This design was run with modified .lib files in place of the original ASAP7 PDK's. Gate delays, capacitances and power were changed (see the excerpt below), so these are not the results of the original ASAP7. The PDK's .lef, .gds and wire RC files are unchanged.

$ cat config.mk
export PLATFORM = asap7
export DESIGN_NAME = poly_ram_arbiter
export DESIGN_NICKNAME = d
export VERILOG_FILES = /design/src/rtl/poly_ram_pkg.sv /design/src/rtl/rr_arb2.sv /design/src/rtl/poly_ram_arbiter.sv
export SDC_FILE = /design/constraint.sdc
export NUM_CORES = 1
export LEC_CHECK = 0
export CAP_MARGIN = 20
export CORE_MARGIN = 0.5
export CORE_UTILIZATION = 40
export CORNER = TC
export DETAILED_ROUTE_END_ITERATION = 6
export DONT_BUFFER_PORTS = 1
export SYNTH_ARGS = -nofsm -noshare
export SYNTH_HDL_FRONTEND = slang
export SYNTH_SLANG_ARGS = --single-unit
export TC_NLDM_LIB_FILES = /design/modified/asap7sc7p5t_AO_RVT_TT_nldm_211120.lib /design/modified/asap7sc7p5t_INVBUF_RVT_TT_nldm_220122.lib /design/modified/asap7sc7p5t_OA_RVT_TT_nldm_211120.lib /design/modified/asap7sc7p5t_SIMPLE_RVT_TT_nldm_211120.lib /design/modified/asap7sc7p5t_SEQ_RVT_TT_nldm_220123.lib
$ cat constraint.sdc
# times in ps, capacitances in fF
create_clock -name clk -period 330 [get_ports clk]
set_clock_uncertainty 15 [all_clocks]
set_input_delay 33 -clock clk [delete_from_list [all_inputs] [get_ports clk]]
set_output_delay 33 -clock clk [all_outputs]
set_load 1 [all_outputs]
$ cat src/rtl/poly_ram_pkg.sv
// Purpose: shared sizing defaults and FSM state type for the coefficient RAM arbiter.
// Latency: n/a (declarations only).
// Backpressure: n/a.
package poly_ram_pkg;

  // Default geometry: 64 words of two packed 12-bit coefficients.
  localparam int POLY_AW    = 6;
  localparam int POLY_DW    = 24;
  localparam int POLY_DEPTH = 2 ** POLY_AW;

  // CLEAR zero-fills the RAM, RUN serves requests.
  typedef enum logic {
    CLEAR = 1'b0,
    RUN   = 1'b1
  } state_e;

endpackage

$ cat src/rtl/rr_arb2.sv
// Purpose: two-requester round-robin arbiter for one RAM port.
// Latency: grant is combinational from requests in the same cycle.
// Backpressure: the losing requester sees no grant and holds its request.
module rr_arb2 (
  input  logic clk,
  input  logic rst_n,
  input  logic en,
  input  logic req0,
  input  logic req1,
  output logic gnt0,
  output logic gnt1
);

  // ptr = 0 favours requester 0 on the next contended cycle.
  logic ptr;

  // Uncontended requests win outright; a tie goes to the favoured side.
  always_comb begin
    gnt0 = en & req0 & (~req1 | ~ptr);
    gnt1 = en & req1 & (~req0 |  ptr);
  end

  // Move priority away from the winner only when both were asking.
  always_ff @(posedge clk or negedge rst_n) begin
    if (!rst_n) begin
      ptr <= 1'b0;
    end else if (gnt0 & req1) begin
      ptr <= 1'b1;
    end else if (gnt1 & req0) begin
      ptr <= 1'b0;
    end
  end

endmodule

$ cat src/rtl/poly_ram_arbiter.sv
// Purpose: two-client arbiter onto a dual-port coefficient RAM, with zero-fill on reset/clear.
// Latency: requests granted combinationally; read data returned the cycle after acceptance.
// Backpressure: rq*_ready low while clearing or when the other client wins the port.
module poly_ram_arbiter
  import poly_ram_pkg::*;
#(
  parameter int AW = POLY_AW,
  parameter int DW = POLY_DW
) (
  input  logic          clk,
  input  logic          rst_n,
  input  logic          rq0_valid,
  input  logic          rq0_we,
  input  logic [AW-1:0] rq0_addr,
  input  logic [DW-1:0] rq0_wdata,
  output logic          rq0_ready,
  input  logic          rq1_valid,
  input  logic          rq1_we,
  input  logic [AW-1:0] rq1_addr,
  input  logic [DW-1:0] rq1_wdata,
  output logic          rq1_ready,
  output logic          rs0_valid,
  output logic [DW-1:0] rs0_rdata,
  output logic          rs1_valid,
  output logic [DW-1:0] rs1_rdata,
  input  logic          clear_req,
  output logic          init_done,
  output logic          mem_cea,
  output logic [AW-1:0] mem_ada,
  output logic [DW-1:0] mem_din,
  output logic          mem_ceb,
  output logic [AW-1:0] mem_adb,
  output logic          mem_oce,
  input  logic [DW-1:0] mem_dout
);

  state_e        state;
  logic [AW-1:0] clr_cnt;
  logic          run;
  logic          wg0, wg1, rg0, rg1;
  logic          wr_acc, rd_acc;
  logic [AW-1:0] wr_addr, rd_addr;
  logic [DW-1:0] wr_data;
  logic          rd_pend, rd_tag, rd_fwd;
  logic [DW-1:0] fwd_dat, resp_dat;

  assign run = (state == RUN);

  // Writes and reads compete on separate ports, so each gets its own arbiter.
  rr_arb2 u_wr_arb (
    .clk  (clk),
    .rst_n(rst_n),
    .en   (run),
    .req0 (rq0_valid & rq0_we),
    .req1 (rq1_valid & rq1_we),
    .gnt0 (wg0),
    .gnt1 (wg1)
  );

  rr_arb2 u_rd_arb (
    .clk  (clk),
    .rst_n(rst_n),
    .en   (run),
    .req0 (rq0_valid & ~rq0_we),
    .req1 (rq1_valid & ~rq1_we),
    .gnt0 (rg0),
    .gnt1 (rg1)
  );

  // Steer the winning client onto each port.
  always_comb begin
    wr_acc  = wg0 | wg1;
    rd_acc  = rg0 | rg1;
    wr_addr = wg1 ? rq1_addr  : rq0_addr;
    wr_data = wg1 ? rq1_wdata : rq0_wdata;
    rd_addr = rg1 ? rq1_addr  : rq0_addr;
  end

  // A client only ever asks for one port per cycle, so either grant readies it.
  assign rq0_ready = wg0 | rg0;
  assign rq1_ready = wg1 | rg1;
  assign init_done = run;

  // Port A carries the zero-fill while clearing. The reset term keeps the
  // write strobe quiet while the state flop is held in CLEAR by reset.
  assign mem_cea = rst_n & (~run | wr_acc);
  assign mem_ada = run ? wr_addr : clr_cnt;
  assign mem_din = run ? wr_data : '0;
  assign mem_ceb = rd_acc;
  assign mem_adb = rd_addr;
  assign mem_oce = 1'b1;

  // Zero-fill sweep; a clear request restarts it from address 0 at any time.
  always_ff @(posedge clk or negedge rst_n) begin
    if (!rst_n) begin
      state   <= CLEAR;
      clr_cnt <= '0;
    end else if (state == CLEAR) begin
      if (clear_req) begin
        clr_cnt <= '0;
      end else if (clr_cnt == {AW{1'b1}}) begin
        state   <= RUN;
        clr_cnt <= '0;
      end else begin
        clr_cnt <= clr_cnt + AW'(1);
      end
    end else if (clear_req) begin
      state   <= CLEAR;
      clr_cnt <= '0;
    end
  end

  // Remember who is owed read data next cycle, and capture same-address write
  // data because the RAM returns the old word on a read/write collision.
  always_ff @(posedge clk or negedge rst_n) begin
    if (!rst_n) begin
      rd_pend <= 1'b0;
      rd_tag  <= 1'b0;
      rd_fwd  <= 1'b0;
      fwd_dat <= '0;
    end else begin
      rd_pend <= rd_acc;
      rd_tag  <= rg1;
      rd_fwd  <= rd_acc & wr_acc & (rd_addr == wr_addr);
      fwd_dat <= wr_data;
    end
  end

  // Return data to the owning client only; idle outputs read as zero.
  always_comb begin
    resp_dat  = rd_fwd ? fwd_dat : mem_dout;
    rs0_valid = rd_pend & ~rd_tag;
    rs1_valid = rd_pend &  rd_tag;
    rs0_rdata = rs0_valid ? resp_dat : '0;
    rs1_rdata = rs1_valid ? resp_dat : '0;
  end

endmodule

$ cat asap7_excerpts/config.mk
# Excerpt of asap7/config.mk
# A value set with ?= is a default, which the design's own settings replace.
export DONT_USE_CELLS          = *x1p*_ASAP7* *xp*_ASAP7*
export DONT_USE_CELLS          += SDF* ICG*
export MIN_ROUTING_LAYER       ?= M2
export MIN_CLK_ROUTING_LAYER   ?= M4
export MAX_ROUTING_LAYER       ?= M7
$ cat asap7_excerpts/tech.lef
# Excerpt of asap7/lef/asap7_tech_1x_201209.lef
LAYER M2
  TYPE ROUTING ;
  DIRECTION HORIZONTAL ;
  WIDTH 0.018 ;
  PITCH 0.045 0.036 ;
END M2
LAYER M3
  TYPE ROUTING ;
  DIRECTION VERTICAL ;
  PITCH 0.036 ;
  WIDTH 0.018 ;
END M3
LAYER M4
  TYPE ROUTING ;
  DIRECTION HORIZONTAL ;
  PITCH 0.048 ;
  WIDTH 0.024 ;
END M4
LAYER M5
  TYPE ROUTING ;
  DIRECTION VERTICAL ;
  PITCH 0.048 ;
  WIDTH 0.024 ;
END M5
LAYER M6
  TYPE ROUTING ;
  DIRECTION HORIZONTAL ;
  PITCH 0.064 ;
  WIDTH 0.032 ;
END M6
LAYER M7
  TYPE ROUTING ;
  DIRECTION VERTICAL ;
  PITCH 0.064 ;
  WIDTH 0.032 ;
  TYPE ROUTING ;
  DIRECTION VERTICAL ;
END M7
# Excerpt of asap7/lef/asap7sc7p5t_28_R_1x_220121a.lef
SITE asap7sc7p5t
  CLASS CORE ;
  SIZE 0.054 BY 0.270 ;
END asap7sc7p5t
$ cat asap7_excerpts/setRC.tcl
# Excerpt of asap7/setRC.tcl
# kohm/um and fF/um, for estimates until the routed wires are extracted.
set_layer_rc -layer M2 -resistance 4.62311E-02 -capacitance 1.84542E-01
set_layer_rc -layer M3 -resistance 3.63251E-02 -capacitance 1.53955E-01
set_layer_rc -layer M4 -resistance 2.03083E-02 -capacitance 1.89434E-01
set_layer_rc -layer M5 -resistance 1.93005E-02 -capacitance 1.71593E-01
set_layer_rc -layer M6 -resistance 1.18619E-02 -capacitance 1.76146E-01
set_layer_rc -layer M7 -resistance 1.25311E-02 -capacitance 1.47030E-01
set_wire_rc -signal -resistance 3.23151E-02 -capacitance 1.73323E-01
set_wire_rc -clock -resistance 5.13971E-02 -capacitance 1.44549E-01
$ cat asap7_excerpts/modified/cells.lib
/* Modified .lib (not the original ASAP7 values) */
/* Excerpt of the modified library that the flow read. It holds, for a selection of cell families,
   the type with the most instances after synthesis of the first run. Some cells of the worst setup
   path after layout of the first run are included. Delay tables are given for some arcs of that
   path, cut to the rows and columns near its slews and loads. Of an arc's conditions, only those
   that set its delay on the path are kept. The other tables are samples, cut to their first index
   points. Units and nominal conditions, the same in each file, are given once. Other cells,
   attributes and tables are omitted. */
/* /design/modified/asap7sc7p5t_AO_RVT_TT_nldm_211120.lib (modified) */
library (asap7sc7p5t_AO_RVT_TT_nldm_211120) {
  delay_model : table_lookup;
  capacitive_load_unit (1,ff);
  leakage_power_unit : "1pW";
  time_unit : "1ps";
  voltage_unit : "1V";
  input_threshold_pct_fall : 50;
  input_threshold_pct_rise : 50;
  nom_voltage : 0.7;
  output_threshold_pct_fall : 50;
  output_threshold_pct_rise : 50;
  slew_lower_threshold_pct_fall : 10;
  slew_lower_threshold_pct_rise : 10;
  slew_upper_threshold_pct_fall : 90;
  slew_upper_threshold_pct_rise : 90;
  lu_table_template (delay_template_7x7_x1) {
    variable_1 : input_net_transition;
    variable_2 : total_output_net_capacitance;
  }
  power_lut_template (power_template_7x7_x1) {
    variable_1 : input_transition_time;
    variable_2 : total_output_net_capacitance;
  }
  cell (AO21x2_ASAP7_75t_R) {
    area : 0.10206;
    leakage_power () {
      value : 183.416;
    }
    pin (Y) {
      direction : output;
      function : "(A1 * A2) + (B)";
      timing () {
        related_pin : "A2";
        timing_sense : positive_unate;
        timing_type : combinational;
        cell_fall (delay_template_7x7_x1) {
          index_1 ("10, 20, 40");
          index_2 ("1.44, 2.88");
          values ( \
            "27.7015, 31.5549", \
            "31.0829, 34.9225", \
            "37.6857, 41.5118" \
          );
        }
      }
      timing () {
        related_pin : "B";
        timing_sense : positive_unate;
        timing_type : combinational;
        when : "(!A1 * A2)";
        cell_fall (delay_template_7x7_x1) {
          index_1 ("10, 20");
          index_2 ("2.88, 5.76, 11.52");
          values ( \
            "33.4248, 39.8099, 51.0043", \
            "36.2929, 42.6808, 53.8744" \
          );
        }
      }
      internal_power () {
        related_pin : "B";
        when : "(!A1 * !A2)";
        rise_power (power_template_7x7_x1) {
          index_1 ("5, 10");
          index_2 ("1.44, 2.88, 5.76");
          values ( \
            "0.212936, 0.223537, 0.233029", \
            "0.208395, 0.218499, 0.228437" \
          );
        }
      }
    }
    pin (A1) {
      direction : input;
      capacitance : 0.506268;
    }
    pin (A2) {
      direction : input;
      capacitance : 0.520338;
    }
    pin (B) {
      direction : input;
      capacitance : 0.520926;
    }
  }
}
/* /design/modified/asap7sc7p5t_INVBUF_RVT_TT_nldm_220122.lib (modified) */
library (asap7sc7p5t_INVBUF_RVT_TT_nldm_211120) {
  lu_table_template (delay_template_7x7_x1) {
    variable_1 : input_net_transition;
    variable_2 : total_output_net_capacitance;
  }
  cell (BUFx2_ASAP7_75t_R) {
    area : 0.0729;
    leakage_power () {
      value : 75.0343;
    }
    pin (Y) {
      direction : output;
      function : "A";
    }
    pin (A) {
      direction : input;
      capacitance : 0.373995;
    }
  }
  cell (BUFx6f_ASAP7_75t_R) {
    area : 0.1458;
    pin (Y) {
      direction : output;
      function : "A";
      timing () {
        related_pin : "A";
        timing_sense : positive_unate;
        timing_type : combinational;
        cell_fall (delay_template_7x7_x1) {
          index_1 ("20, 40, 80");
          index_2 ("2.88, 5.76, 11.52");
          values ( \
            "29.3394, 32.4009, 37.6004", \
            "37.6377, 40.8512, 46.2314", \
            "49.0983, 52.5964, 58.2011" \
          );
        }
      }
    }
    pin (A) {
      direction : input;
      capacitance : 0.842009;
    }
  }
  cell (INVx1_ASAP7_75t_R) {
    area : 0.04374;
    leakage_power () {
      value : 33.7648;
    }
    pin (Y) {
      direction : output;
      function : "!A";
      timing () {
        related_pin : "A";
        timing_sense : negative_unate;
        timing_type : combinational;
        cell_rise (delay_template_7x7_x1) {
          index_1 ("5, 10, 20");
          index_2 ("0.72, 1.44, 2.88");
          values ( \
            "9.18651, 13.0889, 20.7154", \
            "11.5701, 15.4491, 23.0262", \
            "15.419, 20.3072, 28.1489" \
          );
        }
      }
    }
    pin (A) {
      direction : input;
      capacitance : 0.564134;
    }
  }
}
/* /design/modified/asap7sc7p5t_OA_RVT_TT_nldm_211120.lib (modified) */
library (asap7sc7p5t_OA_RVT_TT_nldm_211120) {
  lu_table_template (delay_template_7x7_x1) {
    variable_1 : input_net_transition;
    variable_2 : total_output_net_capacitance;
  }
  cell (OA21x2_ASAP7_75t_R) {
    area : 0.10206;
    leakage_power () {
      value : 87.1328;
    }
    pin (Y) {
      direction : output;
      function : "(A1 * B) + (A2 * B)";
      timing () {
        related_pin : "A1";
        timing_sense : positive_unate;
        timing_type : combinational;
        cell_rise (delay_template_7x7_x1) {
          index_1 ("5, 10");
          index_2 ("1.44, 2.88");
          values ( \
            "25.4522, 29.9024", \
            "27.2874, 31.7345" \
          );
        }
      }
    }
    pin (A1) {
      direction : input;
      capacitance : 0.504762;
    }
    pin (A2) {
      direction : input;
      capacitance : 0.532251;
    }
    pin (B) {
      direction : input;
      capacitance : 0.521115;
    }
  }
}
/* /design/modified/asap7sc7p5t_SIMPLE_RVT_TT_nldm_211120.lib (modified) */
library (asap7sc7p5t_SIMPLE_RVT_TT_nldm_211120) {
  lu_table_template (delay_template_7x7_x1) {
    variable_1 : input_net_transition;
    variable_2 : total_output_net_capacitance;
  }
  power_lut_template (power_template_7x7_x1) {
    variable_1 : input_transition_time;
    variable_2 : total_output_net_capacitance;
  }
  cell (AND2x2_ASAP7_75t_R) {
    area : 0.08748;
    leakage_power () {
      value : 89.8716;
    }
    pin (Y) {
      direction : output;
      function : "(A * B)";
      timing () {
        related_pin : "A";
        timing_sense : positive_unate;
        timing_type : combinational;
        cell_rise (delay_template_7x7_x1) {
          index_1 ("5, 10");
          index_2 ("1.44, 2.88, 5.76");
          values ( \
            "18.0519, 21.3806, 27.164", \
            "19.1771, 22.4958, 28.3015" \
          );
        }
      }
      internal_power () {
        related_pin : "B";
        rise_power (power_template_7x7_x1) {
          index_1 ("5, 10, 20");
          index_2 ("1.44, 2.88");
          values ( \
            "0.169844, 0.177533", \
            "0.166564, 0.174168", \
            "0.160654, 0.165068" \
          );
        }
      }
    }
    pin (A) {
      direction : input;
      capacitance : 0.352828;
    }
    pin (B) {
      direction : input;
      capacitance : 0.384215;
    }
  }
  cell (NAND2x1_ASAP7_75t_R) {
    area : 0.08748;
    leakage_power () {
      value : 80.2872;
    }
    pin (Y) {
      direction : output;
      function : "(!A) + (!B)";
      timing () {
        related_pin : "A";
        timing_sense : negative_unate;
        timing_type : combinational;
        cell_rise (delay_template_7x7_x1) {
          index_1 ("5, 10, 20");
          index_2 ("0.72, 1.44, 2.88");
          values ( \
            "8.82053, 11.3401, 16.2544", \
            "10.2786, 12.8809, 17.7788", \
            "13.3881, 15.9413, 20.8999" \
          );
        }
      }
    }
    pin (A) {
      direction : input;
      capacitance : 0.871361;
    }
    pin (B) {
      direction : input;
      capacitance : 0.871491;
    }
  }
  cell (NOR2x1_ASAP7_75t_R) {
    area : 0.08748;
    leakage_power () {
      value : 59.0852;
    }
    pin (Y) {
      direction : output;
      function : "(!A * !B)";
      timing () {
        related_pin : "A";
        timing_sense : negative_unate;
        timing_type : combinational;
        cell_rise (delay_template_7x7_x1) {
          index_1 ("5, 10");
          index_2 ("0.72, 1.44");
          values ( \
            "11.2054, 14.5927", \
            "13.0207, 16.4348" \
          );
        }
      }
    }
    pin (A) {
      direction : input;
      capacitance : 0.720979;
    }
    pin (B) {
      direction : input;
      capacitance : 0.73237;
    }
  }
  cell (OR3x1_ASAP7_75t_R) {
    area : 0.08748;
    leakage_power () {
      value : 82.9807;
    }
    pin (Y) {
      direction : output;
      function : "(A) + (B) + (C)";
      timing () {
        related_pin : "A";
        timing_sense : positive_unate;
        timing_type : combinational;
        cell_fall (delay_template_7x7_x1) {
          index_1 ("10, 20");
          index_2 ("1.44, 2.88, 5.76");
          values ( \
            "30.3813, 36.3023, 46.604", \
            "33.2429, 39.1567, 49.4658" \
          );
        }
      }
    }
    pin (A) {
      direction : input;
      capacitance : 0.508698;
    }
    pin (B) {
      direction : input;
      capacitance : 0.475633;
    }
    pin (C) {
      direction : input;
      capacitance : 0.475879;
    }
  }
  cell (TIEHIx1_ASAP7_75t_R) {
    area : 0.04374;
    leakage_power () {
      value : 0.587478;
    }
    pin (H) {
      direction : output;
      function : "1";
    }
  }
  cell (XNOR2x2_ASAP7_75t_R) {
    area : 0.16038;
    leakage_power () {
      value : 144.288;
    }
    pin (Y) {
      direction : output;
      function : "(A * B) + (!A * !B)";
      timing () {
        related_pin : "A";
        timing_sense : positive_unate;
        timing_type : combinational;
        when : "B";
        cell_rise (delay_template_7x7_x1) {
          index_1 ("5, 10, 20");
          index_2 ("1.44, 2.88");
          values ( \
            "19.2159, 22.4589", \
            "20.2291, 23.4716", \
            "22.2018, 25.4336" \
          );
        }
      }
    }
    pin (A) {
      direction : input;
      capacitance : 0.729491;
    }
    pin (B) {
      direction : input;
      capacitance : 0.705261;
    }
  }
}
/* /design/modified/asap7sc7p5t_SEQ_RVT_TT_nldm_220123.lib (modified) */
library (asap7sc7p5t_SEQ_RVT_TT_nldm_220123) {
  lu_table_template (delay_template_7x7) {
    variable_1 : input_net_transition;
    variable_2 : total_output_net_capacitance;
  }
  power_lut_template (passive_power_template_7x1) {
    variable_1 : input_transition_time;
  }
  cell (DFFASRHQNx1_ASAP7_75t_R) {
    area : 0.37908;
    leakage_power () {
      value : 167.362;
    }
    pin (QN) {
      direction : output;
      function : "IQN";
      timing () {
        related_pin : "CLK";
        timing_sense : non_unate;
        timing_type : rising_edge;
        cell_fall (delay_template_7x7) {
          index_1 ("40, 80");
          index_2 ("0.72, 1.44, 2.88");
          values ( \
            "71.2388, 77.8365, 88.1105", \
            "80.5036, 87.1231, 97.4" \
          );
        }
      }
    }
    pin (CLK) {
      direction : input;
      capacitance : 0.416609;
      internal_power () {
        when : "(!D * !RESETN * !SETN * !QN)";
        rise_power (passive_power_template_7x1) {
          index_1 ("5, 10, 20");
          values ( \
            "0.320417, 0.31693, 0.311074" \
          );
        }
      }
    }
    pin (D) {
      direction : input;
      capacitance : 0.505511;
    }
    pin (RESETN) {
      direction : input;
      capacitance : 0.665811;
    }
    pin (SETN) {
      direction : input;
      capacitance : 0.971505;
    }
    ff (IQN,IQNN) {
      clear : "!SETN";
      clocked_on : "CLK";
      next_state : "!D";
      preset : "!RESETN";
    }
  }
}
The following results are with the modified .lib, not the original.
-- Word-level counts from Yosys, hierarchy flattened
Cells that the tools add are included.
- bits in registers: 36
- bits of input ports: 91
- muxes and demuxes: 20
- eq/ne operators: 3
- bitwise logic cells: 40
- reduce and logical (&&, ||, !) cells: 2
- $add $sub $neg: 1
- operators by type and width (operator ; count):
    $mux W24 ; 5
    $mux W6 ; 7
    $and A1 B1 Y1 ; 21
    $not A1 Y1 ; 10
    $or A1 B1 Y1 ; 9
    $mux W1 ; 8
    $add A6 B1 Y6 const B ; 1
    $eq A6 B6 Y1 ; 1
    $eq A6 B6 Y1 const B ; 1
    $reduce_bool A2 Y1 ; 2
    $ne A2 B2 Y1 const B ; 1

-- Longest topological paths before layout
Gate-level depths: netlist of the first run.
- depth in word-level cells: 8
- mapped depth: 8
- mapped depth without buffers: 6

-- Modules after synthesis
Synthesis of the first run repeated with hierarchy kept, for this count alone.
- cells, all modules: 346
- area, all modules: 42.778 sq um
- by module, submodules not included (module ; area each (sq um) ; cells an instance ; times used ; seq. area each (sq um)):
    poly_ram_arbiter ; 40.299 ; 326 ; 1 ; 12.889
    rr_arb2 ; 1.239 ; 10 ; 2 ; 0.379

-- Least setup slack after synthesis of the first run
No wires, ideal clock.
- kind: register -> output
- from: register state (netlist: init_done)
- to: output port mem_ada[0]
- data required time: 282.0 ps
- buffers on the path: 2
- stages on the path, launching flop included: 8
- setup slack: 45.2 ps
- arrival time: 236.8 ps
- cell sequence: DFFASRHQNx1 -> BUFx6f -> INVx3 -> AND2x2 -> NAND3x1 -> BUFx4f -> AO21x1 -> OA21x2
- cells in the longest elaborated chain, start to end: 4
- RTL lines (what ; RTL line ; source):
    start: declaration ; poly_ram_arbiter.sv:37 ; state_e state;
    start signal: assignment ; poly_ram_arbiter.sv:96 ; state <= CLEAR;
    start signal: assignment ; poly_ram_arbiter.sv:102 ; state <= RUN;
    start signal: assignment ; poly_ram_arbiter.sv:108 ; state <= CLEAR;
    $and A1 B1 Y1 (2 in a row) ; rr_arb2.sv:20 ; gnt1 = en & req1 & (~req0 | ptr);
    $mux W6 ; poly_ram_arbiter.sv:74 ; wr_addr = wg1 ? rq1_addr : rq0_addr;
    $mux W6 * ; poly_ram_arbiter.sv:87 ; assign mem_ada = run ? wr_addr : clr_cnt;
    end: declaration ; poly_ram_arbiter.sv:29 ; output logic [AW-1:0] mem_ada,
Every way passes the cells marked *; elsewhere a longest branch is shown, timed or not.

-- Worst setup path after layout of the first run
- from: register state (netlist: init_done)
- to: output port mem_adb[3]
- cells in the longest elaborated chain, start to end: 3
- RTL lines (what ; RTL line ; source):
    $and A1 B1 Y1 (2 in a row) ; rr_arb2.sv:20 ;
    $mux W6 ; poly_ram_arbiter.sv:76 ; rd_addr = rg1 ? rq1_addr : rq0_addr;
    end: declaration ; poly_ram_arbiter.sv:32 ; output logic [AW-1:0] mem_adb,
Every way passes these cells.

-- Use of the excerpt's cells after synthesis of the first run
- cells by type (cell type ; count ; total area (sq um)):
    AND2x2 ; 113 ; 9.885
    DFFASRHQNx1 ; 36 ; 13.647
    NAND2x1 ; 34 ; 2.974
    AO21x2 ; 30 ; 3.062
    OA21x2 ; 29 ; 2.960
    BUFx2 ; 18 ; 1.312
    INVx1 ; 8 ; 0.350
    XNOR2x2 ; 7 ; 1.123
    OR3x1 ; 6 ; 0.525
    NOR2x1 ; 3 ; 0.262
    BUFx6f ; 2 ; 0.292
    TIEHIx1 ; 1 ; 0.044
    types not in the excerpt (16) ; 47 ; 4.870
    total ; 334 ; 41.305

-- Cell delays on the worst setup path of the routed design of the first run
With extracted wires. A load is pins plus wire; the timer also models wire resistance, so a delay can differ from the table's value at that load.
- kind: register -> output
- launch clock arrival: 71.9 ps
- arcs (cell type ; timing arc ; edges ; wire delay to the input (ps) ; input slew (ps) ; fanout ; load (fF) ; cell delay (ps)):
    DFFASRHQNx1 ; CLK -> QN ; rise -> fall ; 0.0 ; 47.1 ; 2 ; 2.67 ; 88.2
    BUFx6f ; A -> Y ; fall -> fall ; 0.1 ; 41.9 ; 3 ; 2.31 ; 37.5
    OR3x1 ; A -> Y ; fall -> fall ; 0.3 ; 11.8 ; 2 ; 1.65 ; 31.7
    AO21x2 ; B -> Y ; fall -> fall ; 0.1 ; 18.5 ; 3 ; 3.67 ; 37.5
    BUFx6f ; A -> Y ; fall -> fall ; 0.4 ; 21.8 ; 7 ; 4.60 ; 31.7
    AO21x2 ; A2 -> Y ; fall -> fall ; 0.6 ; 14.5 ; 1 ; 1.20 ; 28.6
- arrival time: 328.6 ps
- data required time: 282.0 ps
- setup slack: -46.6 ps

The following results are with the modified .lib, not the original.
==> metrics.txt, run 1 <==
status finished, violations left; failing checks negative hold slack, negative setup slack; Congestion Overflow GR 0; count of clock tree sinks 36; drt wl/cell 2.01 um; RSZ-0062 raised after global routing yes; placed cells 424; Tightest Hold Check Type input port to async pin; Slew Limit Fails 0; slowest stage delay, CP 88 ps; cell internal pwr 0.186 mW; period utilization 114%; Max Fanout on Critical Path 7; Final Non-Filler Cells 569; Max Buffers Root-to-Sink 2; most frequent cells in the layout BUFx2, AND2x4, AND2x2, TIEHIx1, DFFASRHQNx1; max_cap viols 0; Starting Density 40.9%; Final Instance Area 62.5 um2; most common cell after layout, fill and taps aside BUFx2; Post-DP HPWL 721 um; CTS buffer count 5; Layout area overhead 51.3%; Slew HR 33.5%; DRC Markers 0; fillers 510; Final Hold Fails 1; Cell Rows 37; crit path kind register to output pin; Vias 3,598; clock latency on the worst-skew pair 72 ps; DRT antenna net count 0; Final #Nets 585; CP Cell Sequence BUFx6f > OR3x1 > AO21x2 > BUFx6f > AO21x2; Core ar. 101 um2; PortBufs 0; Die X-Extent 11.2 um; switching pwr 0.0637 mW; first-pass GRT wire length 1700 um; minimum clock period 377 ps; H-tree depth 2; Crit. End Element output pin; simple-gate portion of the synthesized area 36.3%; share of layout cells above drive strength 1 74.7%; vias per cell 6.32; PD cells 4010 nW/um2; CP delay by family, top flip-flops; Util after Layout 61.9%; xor-xnor portion of the synthesized cell area 3.88%; slowest stage cell, crit path DFFASRHQNx1; complex-gate fraction of the synthesized area 19.3%; DRT iter0 DRCs 66; area of the multi-input gates 29.9 um2; Max Clock Freq 2660 MHz; # IOs 183; WHS -0.198 ps; Buf/Inv on CP 2; drt total wl 1140 um; Clock power frac 27.8%; CP required 282 ps; endpoints failing setup 82; pre-CTS setup slack 28.6 ps; flop and latch count out of synthesis 36; count of different cell masters after synthesis 28; Slew @ Worst Pin 213 ps; crit path launch type register; setup ws final -46.6 ps; Mapped Cells 334; RePlAce Congestion 0.568; mapped cell area 41.3 um2; All-Layer GR Usage 10.9%; syn avg cell area 0.124 um2; CTS tree built; total power 0.250 mW; vias in the first global route 3,544; Combinational Power Share 23.2%; clock-pin slew on the worst setup and hold paths 47 ps; Sw Ratio 25.5%; first-pass detailed-route iteration total 4; Placed Area 43.9 um2; register area 13.6 um2; largest family of logic cells by synthesized area simple AND/OR/NAND/NOR gates; Adder-Cell Fraction of Synth Area 0%; Flop pwr share 49.0%; Max IR drop VDD 1720 uV; full die area 125 um2; largest net degree at the start of global routing 37; n_diodes 0; Die Ht 11.2 um; CTS root buffer BUFx2; critical path arrival 329 ps; synth warn 1; LEAKAGE 44.9 nW; TNS Setup -2148 ps; register area share after synthesis 33.0%
-- sequential cells by signal (all words and copies together) (netlist names) --
name	flops
rd_fwd	1
rd_tag	1
fwd_dat	24
rd_pend	1
clr_cnt	6
u_rd_arb.ptr	1
u_wr_arb.ptr	1
init_done	1
-- worst register-to-register path, delay by kind of cell, from the launching register on --
family / cells / stage delay, ps
AO/OA/AOI/OAI: 1 / 19
AND/OR/NAND/NOR: 3 / 88
buffers and inverters: 4 / 105
flip-flops: 1 / 85
-- area by class of cell --
type | count | share of cell area (%)
repair buffers | 146 | 22.3
clock buffers | 8 | 1.10
flip-flops and latches | 36 | 21.8
tie cells | 37 | 2.59
inverters | 11 | 0.933
multi-input cells | 257 | 47.8
well taps | 74 | 3.45
-- synth_stat cells, drive strengths merged --
| cell | number | area [um2] |
|---|---|---|
| AO21 | 40 | 3.94 |
| XOR2 | 3 | 0.481 |
| OR4 | 1 | 0.102 |
| AND5 | 1 | 0.117 |
| INV | 11 | 0.554 |
| OAI21 | 2 | 0.233 |
| AND4 | 2 | 0.204 |
| AND2 | 113 | 9.89 |
| BUF | 29 | 2.48 |
| NOR2 | 3 | 0.262 |
| DFFASRHQN | 36 | 13.6 |
| NAND3 | 2 | 0.321 |
| AOI21 | 2 | 0.233 |
| TIEHI | 1 | 0.0437 |
| XNOR2 | 7 | 1.12 |
| OA211 | 3 | 0.350 |
| OR2 | 2 | 0.175 |
| AND3 | 5 | 0.437 |
| NAND2 | 34 | 2.97 |
| OA21 | 29 | 2.96 |
| OR3 | 6 | 0.525 |
| AO22 | 2 | 0.262 |
-- worst paths after layout --
path,from,endpoint,slack (ps),cells past startpoint
worst max-delay path,init_done$_DFF_PN0_,mem_adb[3],-47,5
worst min-delay path,rst_n,u_wr_arb.ptr$_DFFE_PN0P_,-0.2,2
worst max register to register,u_wr_arb.ptr$_DFFE_PN0P_,fwd_dat[3]$_DFF_PN0_,8,8
worst min register to register,clr_cnt[4]$_DFFE_PN0P_,clr_cnt[4]$_DFFE_PN0P_,63,2
max in group asynchronous,rst_n,fwd_dat[20]$_DFF_PN0_,251,2
min in group clk,rq1_we,rd_pend$_DFF_PN0_,6,4
-- kinds of logic after synthesis --
logic type,after synthesis
compound gates,78
xor+xnor,10
buf+inv,40
simple gates,169
flops,36
other cells,1
-- routing by layer --
metal	track usage, %	wire length [um]
M2	20.1	327
M3	23.7	595
M4	4.36	135
M5	4.61	85
M6	0	0
M7	0	0
-- power groups by stage --
stage	Sequential [mW]	Combinational, mW	Clock [mW]
floorplan	0.125	0.0292	0
global placement	0.125	0.0295	0
detailed placement	0.125	0.0297	0
CTS	0.122	0.0537	0.0706
global route	0.123	0.0606	0.0751
finish	0.123	0.0581	0.0695
-- repair_timing --
action | in CTS | in global routing
pin swaps | 44 | 16
setup buffers | 12 | 1
endpoints found under the setup margin | 81 | 85
hold buffers | 101 | 14
endpoints found under the hold margin | 72 | 7
cloned | 9 | 0
resized for setup | 97 | 28
Power figures use the tool's default switching activity.
==> inputs of run 2 (changes only) <==
--- a/config.mk
+++ b/config.mk
@@ -7,10 +7,11 @@
 export LEC_CHECK = 0
 export CAP_MARGIN = 20
 export CORE_MARGIN = 0.5
-export CORE_UTILIZATION = 40
+export CORE_UTILIZATION = 61
 export CORNER = TC
 export DETAILED_ROUTE_END_ITERATION = 6
 export DONT_BUFFER_PORTS = 1
+export PLACE_DENSITY = 0.79
 export SYNTH_ARGS = -nofsm -noshare
 export SYNTH_HDL_FRONTEND = slang
 export SYNTH_SLANG_ARGS = --single-unit
The following results are with the modified .lib, not the original.
==> metrics.txt, run 2 (synthesis gave the netlist of run 1 again) <==
status finished, violations left; failing checks negative setup slack; total power 0.245 mW; crit path launch type register; fillers 273; All-Layer GR Usage 14.6%; Final Instance Area 56.0 um2; Sw Ratio 24.9%; first-pass GRT wire length 1600 um; Core ar. 66.0 um2; vias per cell 6.52; DRC Markers 0; Final Non-Filler Cells 540; Vias 3,522; drt wl/cell 1.92 um; FF-to-FF path depth 7; DRT antenna net count 0; Slew HR 38.2%; Slew @ Worst Pin 198 ps; CTS buffer count 5; pre-CTS setup slack 30.2 ps; register area 13.6 um2; endpoints failing setup 37; Util after Layout 84.9%; most common cell after layout, fill and taps aside BUFx2; Tightest Hold Check Type input port to register; drt total wl 1040 um; share of layout cells above drive strength 1 69.2%; WHS 1.12 ps; Final #Nets 571; CP delay by family, top flip-flops; first-pass detailed-route iteration total 4; WHS Path Cells 4; Max Fanout on Critical Path 7; TNS Setup -1529 ps; Clock power frac 27.9%; setup ws final -47.6 ps; Max Buffers Root-to-Sink 2; Die X-Extent 9.23 um; cell internal pwr 0.184 mW; CP Cell Sequence BUFx6f > OR3x1 > AO21x2 > BUFx6f > AO21x2; max_cap viols 0; most frequent cells in the layout BUFx2, AND2x2, TIEHIx1, DFFASRHQNx1, NAND2x1; period utilization 114%; RePlAce Congestion 0.593; Final Hold Fails 0; LEAKAGE 36.4 nW; hold endpoint clr_cnt[3]$_DFFE_PN0P_; Die Ht 9.23 um; Placed Area 43.6 um2; Crit. End Element output pin; CTS tree built; clock latency on the worst-skew pair 69 ps; crit path kind register to output pin; CP required 282 ps; Starting Density 62.5%; max reg flops 24; r2r startpoint init_done$_DFF_PN0_; area of the multi-input gates 26.7 um2; Flop pwr share 49.5%; Post-DP HPWL 644 um; Cell Rows 30; DRT iter0 DRCs 63; Combinational Power Share 22.6%; full die area 85.2 um2; Critical R2R Capture fwd_dat[11]$_DFF_PN0_; Layout area overhead 35.7%; # IOs 183; H-tree depth 2; slowest stage delay, CP 92 ps; R2R Setup Slk 12 ps; switching pwr 0.0611 mW; CTS root buffer BUFx2; critical path arrival 330 ps; PortBufs 0; Biggest register fwd_dat; hold path start clear_req; Slew Limit Fails 0; slowest stage cell, crit path DFFASRHQNx1; PD cells 4370 nW/um2; n_diodes 0; largest net degree at the start of global routing 45; clock-pin slew on the worst setup and hold paths 44 ps; Max Clock Freq 2650 MHz; count of clock tree sinks 36; Max IR drop VDD 1640 uV; minimum clock period 378 ps; vias in the first global route 3,541; Buf/Inv on CP 2; top flop regs fwd_dat (24), clr_cnt (6); Congestion Overflow GR 0; placed cells 411; RSZ-0062 raised after global routing yes
[run 2: cell count changes in the layout (fill, tap and decap cells not counted), sizes merged]
cell and delta:
BUF -15
[run 2: worst max-delay path by stage]
stage | from | to | slack, ps | cells past startpoint
floorplan | init_done$_DFF_PN0_ | mem_ada[0] | 45 | 7
finish | init_done$_DFF_PN0_ | mem_adb[4] | -48 | 5
detailed placement | init_done$_DFF_PN0_ | mem_adb[4] | 30 | 5
global route | init_done$_DFF_PN0_ | mem_adb[3] | -53 | 5
CTS | init_done$_DFF_PN0_ | mem_adb[4] | -45 | 5
global placement | init_done$_DFF_PN0_ | mem_adb[5] | 31 | 5
[run 2: layout make-up]
class,instances,share of cell area [%]
multi-input combinational,257,47.6
tie,37,2.89
clock buffer,7,1.17
timing repair buffer,132,19.9
tap,60,3.12
sequential,36,24.3
inverter,11,0.989
[run 2: power groups by stage]
stage | Clock [mW] | Combinational, mW | Sequential (mW)
finish | 0.0683 | 0.0555 | 0.121
global route | 0.0703 | 0.0575 | 0.122
CTS | 0.0665 | 0.0519 | 0.121
detailed placement | 0 | 0.0294 | 0.125
global placement | 0 | 0.0292 | 0.125
floorplan | 0 | 0.0292 | 0.125
[run 2: timing repair]
item / CTS / global route
cloned: 4 / 0
gates resized for setup: 46 / 1
pin swaps: 18 / 4
hold buffers: 102 / 9
hold endpoints to repair: 72 / 5
setup endpoints to repair: 81 / 82
setup buffers: 7 / 2
[run 2: metal layers]
layer / vias to the layer above / routed length, um / global-route usage, %
M2: 1741 / 295 / 27.1
M4: 113 / 150 / 6.72
M7: - / 0 / 0
M5: 0 / 75 / 6.56
M3: 350 / 518 / 30.7
M6: 0 / 0 / 0
M1: 1318 / - / -
[run 2: worst register-to-register path, stage by stage (launching register included)]
cell and delay (ps):
DFFASRHQNx1 92, INVx3 26, AND4x2 43, BUFx3 34, AND2x2 20, AO21x2 18
BUFx2 26, BUFx2 24
==> inputs of run 3 (changes only) <==
--- a/config.mk
+++ b/config.mk
@@ -12,6 +12,7 @@
 export DETAILED_ROUTE_END_ITERATION = 6
 export DONT_BUFFER_PORTS = 1
 export PLACE_DENSITY = 0.79
+export SETUP_SLACK_MARGIN = 30.0
 export SYNTH_ARGS = -nofsm -noshare
 export SYNTH_HDL_FRONTEND = slang
 export SYNTH_SLANG_ARGS = --single-unit
The following results are with the modified .lib, not the original.
==> metrics.txt, run 3 (synthesis gave the netlist of run 1 again) <==
status finished, violations left; failing checks negative hold slack, negative setup slack; Congestion Overflow GR 0; hold endpoint clr_cnt[0]$_DFFE_PN0P_; M3 routed WL 644 um; count of clock tree sinks 36; max_cap viols 0; vias per cell 6.80; n_diodes 0; # IOs 183; PortBufs 0; M4 WL 190 um; minimum clock period 385 ps; most frequent cells in the layout BUFx2, AND2x2, AND2x4, TIEHIx1, DFFASRHQNx1; hold path start clear_req; WL M2 327 um; Slew Limit Fails 0; first-pass detailed-route iteration total 4; most common cell after layout, fill and taps aside BUFx2; max reg flops 24; R2R Setup Slk -6 ps; CP required 282 ps; Tightest Hold Check Type input port to register; Die Ht 9.23 um; DRT antenna net count 0; Slew @ Worst Pin 196 ps; Slew HR 38.6%; H-tree depth 2; CTS tree built; Post-DP HPWL 644 um; Starting Density 62.5%; clock-pin slew on the worst setup and hold paths 48 ps; DRC Markers 0; r2r startpoint init_done$_DFF_PN0_; RSZ-0062 raised after global routing yes; PD cells 4130 nW/um2; Cell Rows 30; period utilization 117%; Final Hold Fails 1; critical path arrival 337 ps; first-pass GRT wire length 1680 um; Critical R2R Capture u_rd_arb.ptr$_DFFE_PN0P_; crit path launch type register; crit path kind register to output pin; Max Fanout on Critical Path 7; Max Buffers Root-to-Sink 2; clock latency on the worst-skew pair 72 ps; Placed Area 43.6 um2; Biggest register fwd_dat; setup ws final -55.0 ps; vias in the first global route 3,632; largest net degree at the start of global routing 37; Max IR drop VDD 1400 uV; Final Instance Area 60.7 um2; full die area 85.2 um2; drt wl/cell 2.23 um; Die X-Extent 9.23 um; drt total wl 1250 um; CTS root buffer BUFx2; Core ar. 66.0 um2; placed cells 411; FF-to-FF path depth 9; All-Layer GR Usage 15.5%; fillers 192; DRT iter0 DRCs 35; RePlAce Congestion 0.593; Critical Path Source init_done$_DFF_PN0_; WHS -0.278 ps; share of layout cells above drive strength 1 72.1%; Max Clock Freq 2600 MHz; LEAKAGE 43.0 nW; Vias 3,793; Final #Nets 589; Final Non-Filler Cells 558; Crit. End Element output pin; CTS buffer count 5; top flop regs fwd_dat (24), clr_cnt (6); WHS Path Cells 4; Layout area overhead 47.0%; endpoints failing setup 40; pre-CTS setup slack 30.2 ps
==> run 3: cell count changes in the layout (fill, tap and decap cells not counted), sizes merged <==
cell  delta
BUF     +17
NOR2     +1
==> run 3: worst max path at each step <==
stage                     cells past startpoint  slack [ps]         end
after global routing                          6         -61  mem_din[4]
after CTS                                     5         -45  mem_adb[4]
after floorplan                               7          45  mem_ada[0]
final                                         5         -55  mem_adb[3]
after global placement                        5          31  mem_adb[5]
after detailed placement                      5          30  mem_adb[4]
==> run 3: worst max-delay path, stage by stage, from the launching register on <==
cell and delay, ps:
DFFASRHQNx1 94, BUFx6f 40, OR3x1 33, AO21x2 37, BUFx6f 31, AO21x2 29
==> run 3: area by class of cell <==
cell class | count | area, um2 | area share, %
timing repair buffer | 149 | 14.1 | 23.3
clock buffer | 7 | 0.656 | 1.08
tap | 60 | 1.75 | 2.88
sequential | 36 | 13.6 | 22.5
multi-input combinational | 258 | 28.4 | 46.7
inverter | 11 | 0.569 | 0.936
tie | 37 | 1.62 | 2.67
==> run 3: routing by layer <==
| layer | share of wire [%] | vias to the layer above | global-route usage, % |
|---|---|---|---|
| M5 | 6.7 | 0 | 7.10 |
| M7 | 0 | - | 0 |
| M1 | - | 1355 | - |
| M3 | 52 | 410 | 33.5 |
| M4 | 15 | 112 | 7.01 |
| M2 | 26 | 1916 | 27.9 |
| M6 | 0 | 0 | 0 |
==> run 3: power breakdown <==
part | internal, mW | switching, mW
combinational | 0.0371 | 0.0222
clock | 0.0305 | 0.0390
sequential | 0.118 | 0.00374
==> run 3: timing repair <==
item,CTS,global route
endpoints found under the hold margin,72,12
setup buffers,7,7
gates resized for setup,75,21
gates cloned,10,3
setup endpoints to repair,85,91
hold buffers,101,12
pin swaps,46,21
==> run 3: stage by stage <==
| stage | TNS (ps) | utilization (%) | total power [mW] |
|---|---|---|---|
| after floorplan | 0 | - | 0.154 |
| after global placement | 0 | 66.0 | 0.154 |
| after detailed placement | 0 | 66.0 | 0.155 |
| after CTS | -1418 | 86.7 | 0.240 |
| after global routing | -2395 | 91.9 | 0.255 |
| final | -1879 | 91.9 | 0.251 |
